===== src/rtl/cordic_pkg.sv =====
// Shared definitions for the iterative CORDIC rotation engine.
package cordic_pkg;

    // Engine control states.
    typedef enum logic [1:0] {
        IDLE  = 2'd0,
        ROT   = 2'd1,
        SCALE = 2'd2,
        DONE  = 2'd3
    } state_t;

    // Gain compensation K ~= 2^-1 + 2^-3 - 2^-6 - 2^-9 (signs + + - -).
    localparam int unsigned K_SH0 = 1;
    localparam int unsigned K_SH1 = 3;
    localparam int unsigned K_SH2 = 6;
    localparam int unsigned K_SH3 = 9;

endpackage : cordic_pkg


===== src/rtl/cordic_microrot.sv =====
// Single CORDIC micro-rotation: shift-and-add step by 2^-shift in direction dir.
module cordic_microrot #(
    parameter int unsigned WIDTH = 24,
    parameter int unsigned SH_W  = 5
) (
    input  logic signed [WIDTH-1:0] x,
    input  logic signed [WIDTH-1:0] y,
    input  logic        [SH_W-1:0]  shift,
    input  logic                    dir,
    output logic signed [WIDTH-1:0] x_rot_c,
    output logic signed [WIDTH-1:0] y_rot_c
);

    logic signed [WIDTH-1:0] x_sh;
    logic signed [WIDTH-1:0] y_sh;

    // dir=0 rotates counter-clockwise, dir=1 clockwise; sums wrap modulo 2^WIDTH.
    always_comb begin
        x_sh    = x >>> shift;
        y_sh    = y >>> shift;
        x_rot_c = x - y_sh;
        y_rot_c = y + x_sh;
        if (dir) begin
            x_rot_c = x + y_sh;
            y_rot_c = y - x_sh;
        end
    end

endmodule : cordic_microrot


===== src/rtl/cordic_rotator.sv =====
// Iterative rotation-mode CORDIC: replays a direction-bit sequence on (x, y),
// one micro-rotation per clock, then applies the fixed gain compensation.
module cordic_rotator
    import cordic_pkg::*;
#(
    parameter int unsigned WIDTH  = 24,
    parameter int unsigned N_ITER = 16,
    parameter int unsigned CNT_W  = 5
) (
    input  logic                    clk,
    input  logic                    rst,
    input  logic                    in_valid,
    output logic                    in_ready,
    input  logic signed [WIDTH-1:0] x_in,
    input  logic signed [WIDTH-1:0] y_in,
    input  logic                    rot90,
    input  logic       [N_ITER-1:0] dirs,
    output logic                    out_valid,
    input  logic                    out_ready,
    output logic signed [WIDTH-1:0] x_out,
    output logic signed [WIDTH-1:0] y_out
);

    state_t                  state_q;
    logic        [CNT_W-1:0] cnt_q;
    logic signed [WIDTH-1:0] x_q;
    logic signed [WIDTH-1:0] y_q;
    logic       [N_ITER-1:0] dirs_q;
    logic signed [WIDTH-1:0] x_rot_c;
    logic signed [WIDTH-1:0] y_rot_c;

    // Multiply by K using the shift-add approximation, wrapping modulo 2^WIDTH.
    function automatic logic signed [WIDTH-1:0] gain_comp(input logic signed [WIDTH-1:0] v);
        return (v >>> K_SH0) + (v >>> K_SH1) - (v >>> K_SH2) - (v >>> K_SH3);
    endfunction

    assign in_ready = (state_q == IDLE);

    // Direction bits are consumed LSB-first, so dirs_q[0] always belongs to iteration cnt_q.
    cordic_microrot #(
        .WIDTH (WIDTH),
        .SH_W  (CNT_W)
    ) u_microrot (
        .x       (x_q),
        .y       (y_q),
        .shift   (cnt_q),
        .dir     (dirs_q[0]),
        .x_rot_c (x_rot_c),
        .y_rot_c (y_rot_c)
    );

    // Control FSM, iteration counter, working vector and result registers.
    always_ff @(posedge clk) begin
        if (rst) begin
            state_q   <= IDLE;
            cnt_q     <= '0;
            x_q       <= '0;
            y_q       <= '0;
            dirs_q    <= '0;
            out_valid <= 1'b0;
            x_out     <= '0;
            y_out     <= '0;
        end else begin
            case (state_q)
                IDLE: begin
                    if (in_valid) begin
                        x_q     <= rot90 ? -y_in : x_in;
                        y_q     <= rot90 ? x_in : y_in;
                        dirs_q  <= dirs;
                        cnt_q   <= '0;
                        state_q <= ROT;
                    end
                end
                ROT: begin
                    x_q    <= x_rot_c;
                    y_q    <= y_rot_c;
                    dirs_q <= dirs_q >> 1;
                    if (cnt_q == CNT_W'(N_ITER - 1)) begin
                        cnt_q   <= '0;
                        state_q <= SCALE;
                    end else begin
                        cnt_q <= cnt_q + CNT_W'(1);
                    end
                end
                SCALE: begin
                    x_out     <= gain_comp(x_q);
                    y_out     <= gain_comp(y_q);
                    out_valid <= 1'b1;
                    state_q   <= DONE;
                end
                DONE: begin
                    if (out_ready) begin
                        out_valid <= 1'b0;
                        state_q   <= IDLE;
                    end
                end
                default: state_q <= IDLE;
            endcase
        end
    end

endmodule : cordic_rotator

===== config.mk =====
export PLATFORM = ihp-sg13g2
export DESIGN_NAME = cordic_rotator
export DESIGN_NICKNAME = d
export VERILOG_FILES = /design/src/rtl/cordic_pkg.sv /design/src/rtl/cordic_microrot.sv /design/src/rtl/cordic_rotator.sv
export SDC_FILE = /design/constraint.sdc
export NUM_CORES = 1
export LEC_CHECK = 0
export ABC_AREA = 1
export BUFFER_PORTS_ARGS = -buffer_cell sg13g2_buf_2
export CORE_MARGIN = 20
export CORE_UTILIZATION = 25
export DETAILED_ROUTE_END_ITERATION = 7
export SYNTH_ARGS = -nofsm -noshare
export SYNTH_HDL_FRONTEND = slang
export SYNTH_SLANG_ARGS = --single-unit

===== constraint.sdc =====
create_clock -name clk -period 3.56 [get_ports clk]
set_clock_uncertainty 0.05 [all_clocks]
set_input_delay 1.068 -clock clk [delete_from_list [all_inputs] [get_ports clk]]
set_output_delay 1.068 -clock clk [all_outputs]
set_load 0.03 [all_outputs]

### Yosys cells after proc, flatten, opt, wreduce, memory -nomap -nowiden

Cells that the tools add are included.

| word-level totals | value |
|---|---|
| bits in registers | 120 |
| input bits | 69 |
| output and inout bits | 50 |
| logic and storage cells | 54 |

| cells by class | value |
|---|---|
| add/subtract/negate cells | 12 |
| equal/unequal tests | 7 |
| shift operators | 2 |
| mux-type cells | 19 |
| reduce and logical (&&, ||, !) cells | 6 |

Operator list:

| cell | number |
|---|---|
| two-way mux 24 bit | 6 |
| case mux 24 bit (2 select lines) | 2 |
| adder 23 x 21 -> 24 bit | 2 |
| adder 24 bit | 2 |
| >>> shifter 24 x 5 -> 24 bit | 2 |
| subtractor 24 x 15 -> 24 bit | 2 |
| subtractor 24 x 18 -> 24 bit | 2 |
| subtractor 24 bit | 2 |
| case mux 16 bit (2 select lines) | 1 |
| negation 24 bit | 1 |
| two-way mux 16 bit | 1 |
| two-way mux 5 bit | 2 |
| case mux 5 bit (2 select lines) | 1 |
| case mux 2 bit (4 select lines) | 1 |
| two-way mux 2 bit | 3 |
| inequality test 2 bit, second input constant | 3 |
| adder 5 x 1 -> 5 bit, second input constant | 1 |
| == test 5 x 4 -> 1 bit, second input constant | 1 |
| == test 2 bit, second input constant | 2 |
| AND reduction 2 bit | 2 |
| nonzero test 2 bit | 2 |
| AND reduction 3 bit | 1 |
| == test 2 x 1 -> 1 bit, second input constant | 1 |
| logical NOT 2 bit | 1 |
| other kinds (2) | 2 |

### Depth between registers and ports, before layout

Gate-level depths: netlist of run 1.

| logic depth | value |
|---|---|
| depth after elaboration | 4 |
| depth in mapped cells | 43 |
| depth with buffers taken out | 43 |

### Modules after synthesis

From an unflattened synthesis of run 1, not the netlist that was laid out.

| second synthesis, totals | value |
|---|---|
| cells, all modules | 2526 |
| area total of the unflattened synthesis | 27978.6 um2 |

By module, submodules not included:

| module | times used | cells each | area each (um2) | seq. area each (um2) |
|---|---|---|---|---|
| cordic_rotator | 1 | 1455 | 18189.9 | 5878.7 |
| cordic_microrot | 1 | 1071 | 9788.7 | 0.0 |

### Worst setup path after synthesis of run 1

OpenSTA, ideal clock, no wires.

| timing path | value |
|---|---|
| kind | input port to flip-flop |
| start | input port y_in[1] |
| end | register x_q[23] |
| setup time | 123 ps |
| arrival time | 3521 ps |
| data required time | 3387 ps |
| setup slack | -135 ps |
| cell stages on the path | 43 |
| buffers on the path | 0 |
| cell sequence | inv_1 -> nand2_2 -> nor2_1 -> inv_2 -> nor2_1 -> inv_1 -> nor2_1 -> inv_2 -> nor2_1 -> inv_1 -> nor2_1 -> inv_1 -> nor2_1 -> inv_1 -> nor2_1 -> inv_1 -> nor2_1 -> inv_2 -> (+7 left out) -> inv_2 -> nor2_1 -> inv_2 -> nor2_1 -> inv_1 -> nor2_2 -> nand2_1 -> nor2_1 -> inv_2 -> nor2_2 -> inv_4 -> nor3_1 -> inv_1 -> nor2_2 -> xor2_1 -> a21oi_1 -> nor2_1 -> a21oi_2 |

| between the ends | value |
|---|---|
| cells in the longest elaborated chain, start to end | 4 |

RTL lines:

| item | RTL line | source |
|---|---|---|
| from (decl) | cordic_rotator.sv:15 | `input logic signed [WIDTH-1:0] y_in,` |
| negation 24 bit | cordic_rotator.sv:67 | `x_q <= rot90 ? -y_in : x_in;` |
| two-way mux 24 bit | cordic_rotator.sv:67 |  |
| two-way mux 24 bit | cordic_rotator.sv:66 | `if (in_valid) begin` |
| case mux 24 bit (2 select lines) | cordic_rotator.sv:64 | `case (state_q)` |
| to (signal assigned) | cordic_rotator.sv:67 |  |
| to (signal assigned) | cordic_rotator.sv:75 | `x_q <= x_rot_c;` |
| to (decl) | cordic_rotator.sv:26 | `logic signed [WIDTH-1:0] x_q;` |

Every way passes these cells. The select of a mux whose other input is x is not followed.
A chain may end at the register's enable or synchronous reset.

### Worst setup path in the final report of run 1

| timing path | value |
|---|---|
| start | register cnt_q[0] |
| end | register y_q[23] |

| between the ends | value |
|---|---|
| cells in the longest elaborated chain, start to end | 4 |
| elaborated cells between the ends (all ways) | 5 |
| classes of those cells | add/sub (2); shift (1); mux (2) |

RTL lines:

| item | RTL line | source |
|---|---|---|
| from (decl) | cordic_rotator.sv:25 | `logic [CNT_W-1:0] cnt_q;` |
| from (signal assigned) | cordic_rotator.sv:82 | `cnt_q <= cnt_q + CNT_W'(1);` |
| >>> shifter 24 x 5 -> 24 bit (*) | cordic_microrot.sv:19 | `x_sh = x >>> shift;` |
| adder 24 bit / subtractor 24 bit (equally long branches) | cordic_microrot.sv:22, cordic_microrot.sv:25 |  |
| two-way mux 24 bit (*) | cordic_microrot.sv:23 | `if (dir) begin` |
| case mux 24 bit (2 select lines) (*) | cordic_rotator.sv:64 |  |
| to (signal assigned) | cordic_rotator.sv:68 | `y_q <= rot90 ? x_in : y_in;` |
| to (signal assigned) | cordic_rotator.sv:76 | `y_q <= y_rot_c;` |
| to (decl) | cordic_rotator.sv:27 | `logic signed [WIDTH-1:0] y_q;` |

Every way passes the cells marked *; elsewhere a longest branch is shown, timed or not.

==> flow_summary.ini, run 1 <==
[layout]
layout.nets = 3417
area_grow_syn2layout_pct = 28.4
post-route-util = 0.325
instances_no_fill = 3354
final_common_cell = sg13g2_buf_1
most-common-layout-cells = sg13g2_buf_1, sg13g2_nand2_1, sg13g2_a21oi_1
antenna_cells = 0
layout-drive-gt1-share = 0.144

[setup_path]
required_ns = 3.68
cp_max_fo = 7
r2r_start = cnt_q[0]
startpoint_types = flip-flop
crit_path_end_kind = flip-flop
cp_data_arrival_time_ns = 3.90
worst_path_most_repeated_cell = sg13g2_nand3_1
cp_slowest_stage_delay_ns = 0.20
cpMaxStageDelayCell = sg13g2_dfrbpq_2
worstSetupPathType = flip-flop to flip-flop
r2r.worst_path.cells = 37
timing.rr.end = y_q[23]
timing.reg2reg.setup_slack_ns = -0.22

[yosys]
synth_cell_types = 38
ys_seq_area_frac = 0.208
yosys.area.top_type_share = 0.208
ys_ff_latch = 120
synth.top_cells.by_area = sg13g2_dfrbpq_1, sg13g2_nand2_1, sg13g2_a21oi_1, sg13g2_nor2_1, sg13g2_xnor2_1
synth_largest_area_cell = sg13g2_dfrbpq_1
syn_area_sq_um = 28300
syn_inst = 2539
synth_warn = 1
synth.avg_cell_area_sq_um = 11.1

[drt]
drt_wl_total_mm = 79.1
wl_metal3_mm = 37.2
post_drt_via_cell_ratio = 5.56
wl_metal4_mm = 3.76
detail_route.wirelength.metal2_mm = 38.1
post_drt_wl_per_cell_um = 23.6
drt-pass1-iter-count = 5
drt_drc_violations_left = 0
drt_initial_violations = 971
via_count = 18653
final_antenna_net_count = 0

[pwr]
ir_drop_v = 0.00842
swShare = 0.399
power.share.combinational = 0.579
p_per_area_nw_per_um2 = 324
clock_power_share = 0.229
power.static_leakage_uw = 4.88
p_switching_uw = 4700
pwr-share-seq = 0.192
design_power_total_uw = 11800
power.internal_uw = 7080

[clock_tree]
cts-hold-fix-buffers = 0
max-clock-path-buffers = 3
cts.clk_slew.worst_paths_ns = 0.02
cts_tree = built
cts_inserted_buffers = 49
ctsHtreeMaxLevel = 5
clockRootBuffer = sg13g2_buf_16
clock_sink_count = 120
clkLatencyLatePin_ns = 0.31

[timing]
fmax_mhz = 264
timing.final.crit_period_ns = 3.78
finalSetupViolCount = 14
timing_hold_violations_final = 0
fin_ws_ns = -0.225
fin_crit_sh = 1.06
final.setup.tns_ns = -1.33
rsz_0062_raised_after_global_routing = yes
timing_max_transition_violations_final = 0
timing.max_slew.rel_slack = 0.793
timing_worst_slew_pin_value_ns = 0.518
fanout_violations = 1

[placement]
place_inst = 3177
detailedPlacementHpwl_mm = 64.9
placement.setup.worst_slack_ns = -0.231
last_weighted_congestion_value_of_the_routability_driven_placer = 0.561
buffer_ports.inserted = 118

[min_path]
hold_end = y_out[23]
hold_depth = 2
min-delay-start = y_out[23]
min_path_type = flip-flop to flip-flop

[floorplan]
placement_rows = 88
floorplan.io_pins = 119
floorplan.initialDensity = 0.253
num_tap_cells = 0
dieHeight_um = 376
core_sq_um = 112000
fp.dieArea_sq_um = 142000
fp.dieW_um = 376

[grt]
grt_max_degree = 17
globalRouteOverflowTotal = 0
grt_pass1_vias = 17554
grtUsageTotal = 0.0699
grt_antenna_before_repair = 0
wire_length_of_the_first_global_routing_pass_mm = 116

[run_status]
violations = max-fanout violations, negative setup slack
outcome = finished, violations left

[run]
maxCapViolations = 0
-- worst max-delay path: cells and delay by family (launching register included) --
family | cells | cell delay, ns
simple gates | 25 | 2.21
buf+inv | 8 | 0.73
compound gates | 3 | 0.29
flops | 1 | 0.20
xor+xnor | 1 | 0.16
-- Yosys cell counts (all sizes together) --
master	count
a22oi	2
o21ai	160
nand2	575
dfrbpq	120
nand3	173
nor2b	107
nor2	292
buf	185
nand4	5
xor2	39
nand3b	29
a21oi	333
nor3	22
inv	196
a221oi	47
nor4	2
mux2	19
and2	21
and3	2
xnor2	132
tiehi	1
or2	9
nand2b	61
a21o	7
-- worst max path at each step --
stage	to	slack, ns	from	depth (start not counted)
after floorplan	x_q[23]	0.01	y_in[1]	43
after global placement	x_q[23]	-0.12	y_in[1]	44
after detailed placement	y_q[23]	-0.23	cnt_q[0]	38
after global routing	y_q[23]	-0.44	cnt_q[0]	41
final	y_q[23]	-0.22	cnt_q[0]	37
after CTS	y_q[23]	-0.08	cnt_q[0]	41
-- stage by stage --
step	hold slack, ns	instance area [sq um]
after floorplan	0.234	29200
after global placement	0.247	32500
after detailed placement	0.256	32500
after CTS	0.262	35300
after global routing	0.266	36300
final	0.261	36300
-- flip-flops by register name, indices dropped and copies added (netlist names) --
name       count
cnt_q          5
x_q           24
state_q        2
y_out         24
x_out         24
dirs_q        16
out_valid      1
y_q           24
-- power by group through the flow --
stage / clock network (uW) / registers, uW / logic (uW)
finish: 2700 / 2260 / 6820
global route: 2790 / 2280 / 7590
CTS: 2720 / 2250 / 6290
detailed placement: 0 / 2260 / 6140
global placement: 0 / 2260 / 6060
floorplan: 0 / 2190 / 4570
-- final cells by class --
cell class              count  area, sq um
clock inverters             8         43.5
flip-flops and latches    120         5900
multi-input cells        2037        19200
repair buffers            824         6890
fillers                  7683        75500
tie cells                 120          871
clock buffers              49         2220
inverters                 196         1140
-- layer usage --
| metal | track usage | vias up | share of wire |
|---|---|---|---|
| Metal5 | 0 | - | 0.00089 |
| Metal4 | 0.000385 | 9 | 0.048 |
| Metal3 | 0.123 | 555 | 0.47 |
| Metal2 | 0.160 | 8263 | 0.48 |
| Metal1 | - | 9826 | - |
-- what timing repair did --
item	4_1_cts	5_1_grt
gates resized for setup	17	123
setup buffers	51	89
setup endpoints to repair	12	31
pin swaps	26	96
gates cloned	0	0
-- cells by family (layout without fill, tap and decap cells) --
group           after synthesis  after routing  share of synthesized area
simple gates               1298           1298                      0.379
other cells                   1            120                   0.000257
mux                          19             19                     0.0122
buf+inv                     381           1077                      0.124
xor+xnor                    171            171                     0.0878
flops                       120            120                      0.208
compound gates              549            549                      0.189
No activity file was read; power rests on OpenSTA's default activity.
==> run 2, diff against run 1 <==
- CORE_MARGIN: 20 -> 22
- CORE_UTILIZATION: 25 -> 23
==> run 2 against run 1 <==
The flow still finishes with violations (max-fanout violations, negative setup slack). Sequential cell count is the same. Sequential power is essentially flat. First-iteration DRC count grew 9.2%. Combinational power shrank 1%. Sequential share of layout area grew 0.14 points. Maximum frequency shrank 8.7%. Power shrank 0.62%. Critical path type unchanged. Largest power group unchanged.
==> flow_summary.ini, run 2 (synthesis gave the netlist of run 1 again) <==
[clock_tree]
cts.clk_slew.worst_paths_ns = 0.02
cts_tree = built
clkLatencyLatePin_ns = 0.32
clock_sink_count = 120
ctsHtreeMaxLevel = 5
max-clock-path-buffers = 3
cts-hold-fix-buffers = 0
cts_inserted_buffers = 49
clockRootBuffer = sg13g2_buf_16

[setup_path]
worstSetupPathType = flip-flop to flip-flop
cpMaxStageDelayCell = sg13g2_dfrbpq_2
crit_family = buffers and inverters
cp_data_arrival_time_ns = 4.26
worst_path_most_repeated_cell = sg13g2_buf_1
worstPathBufferInverterCount = 35
required_ns = 3.68
cp_slowest_stage_delay_ns = 0.18
startpoint_types = flip-flop
cp_max_fo = 8
crit_path_end_kind = flip-flop

[layout]
layout-drive-gt1-share = 0.147
antenna_cells = 0
post-route-util = 0.295
final_instance_area_sq_um = 36000
final.fill_count = 8554
final_common_cell = sg13g2_buf_1
multiInputGateArea_sq_um = 19300
most-common-layout-cells = sg13g2_buf_1, sg13g2_nand2_1, sg13g2_a21oi_1
layout.nets = 3387
seqCellArea_sq_um = 5900
area_grow_syn2layout_pct = 27.4

[timing]
fmax_mhz = 241
fanout_violations = 1
timing_worst_slew_pin_value_ns = 0.482
fin_ws_ns = -0.584
timing_hold_violations_final = 0
timing.final.crit_period_ns = 4.14
timing_max_transition_violations_final = 0
final.setup.tns_ns = -2.23
rsz_0062_raised_after_global_routing = yes
timing.max_slew.rel_slack = 0.808
fin_crit_sh = 1.16
finalSetupViolCount = 17

[pwr]
p_per_area_nw_per_um2 = 325
power.static_leakage_uw = 5.51
ir_drop_v = 0.0178
design_power_total_uw = 11700

[floorplan]
placement_rows = 92
core_sq_um = 122000
floorplan.io_pins = 119
dieHeight_um = 395
fp.dieW_um = 395
num_tap_cells = 0
floorplan.initialDensity = 0.232
fp.dieArea_sq_um = 156000

[grt]
wire_length_of_the_first_global_routing_pass_mm = 118
grtUsageTotal = 0.0652
grt_pass1_vias = 17868
globalRouteOverflowTotal = 0
grt_antenna_before_repair = 0
grt_max_degree = 17

[drt]
drt_initial_violations = 1060
final_antenna_net_count = 0
drt-pass1-iter-count = 5
via_count = 18527
drt_drc_violations_left = 0
drt_wl_total_mm = 79.5
post_drt_via_cell_ratio = 5.57
post_drt_wl_per_cell_um = 23.9

[min_path]
min_path_type = flip-flop to flip-flop

[placement]
post_placement_cell_area_sq_um = 32300
buffer_ports.inserted = 118
detailedPlacementHpwl_mm = 65.8
last_weighted_congestion_value_of_the_routability_driven_placer = 0.572

[run]
maxCapViolations = 0

[run_status]
outcome = finished, violations left
violations = max-fanout violations, negative setup slack
[run 2: cell count changes in the layout (fill, tap and decap cells not counted), moves of 2 or more]
cell | before | now
sg13g2_buf_8 | 22 | 17
sg13g2_inv_1 | 183 | 178
sg13g2_a21oi_1 | 302 | 298
sg13g2_nand2_1 | 458 | 460
sg13g2_buf_1 | 628 | 604
sg13g2_nand2_2 | 117 | 115
sg13g2_a21oi_2 | 31 | 35
sg13g2_inv_2 | 17 | 22
[run 2: area by class of cell]
type | instances | area share
inverters | 196 | 0.0320
tie cells | 120 | 0.0242
repair buffers | 794 | 0.182
flip-flops and latches | 120 | 0.164
clock buffers | 49 | 0.0617
clock inverters | 8 | 0.00121
multi-input cells | 2037 | 0.535
[run 2: what timing repair did]
action                     4_1_cts  5_1_grt
setup endpoints to repair       18       31
pin swaps                       29       71
hold endpoints to repair         0        0
resized for setup               35      121
setup buffers                   67       57
[run 2: path summary, 6_finish.rpt]
kind,startpoint,endpoint,slack [ns],cells past startpoint
worst max-delay path,cnt_q[0],y_q[3],-0.58,49
worst min-delay path,y_out[23],y_out[23],0.26,2
worst max register to register,cnt_q[0],y_q[3],-0.58,49
worst min register to register,y_out[23],y_out[23],0.26,2
[run 2: tightest hold or removal path: cells and delay by family, from the launching register on]
family	cells	cell delay [ns]
flops	1	0.17
compound gates	1	0.05
simple gates	1	0.04
[run 2: power by group]
| part | internal [uW] | switching, uW |
|---|---|---|
| clock | 2000 | 700 |
| sequential | 2100 | 162 |
| combinational | 2930 | 3820 |
[run 2: layer usage]
| metal | track usage | vias to the layer above | routed length [um] | part of all wire |
|---|---|---|---|---|
| Metal4 | 0.00220 | 12 | 3770 | 0.047 |
| Metal3 | 0.113 | 563 | 37300 | 0.47 |
| Metal1 | - | 9788 | - | - |
| Metal5 | 0 | - | 18 | 0.00023 |
| Metal2 | 0.149 | 8164 | 38400 | 0.48 |
[run 2: stage by stage]
stage / hold WS [ns] / std cells / setup WS (ns)
2_1_floorplan: 0.234 / 2658 / 0.0119
3_3_place_gp: 0.246 / 3151 / -0.156
3_5_place_dp: 0.254 / 3156 / -0.349
4_1_cts: 0.261 / 3278 / -0.0915
5_1_grt: 0.281 / 3324 / -0.732
6_report: 0.258 / 3324 / -0.584
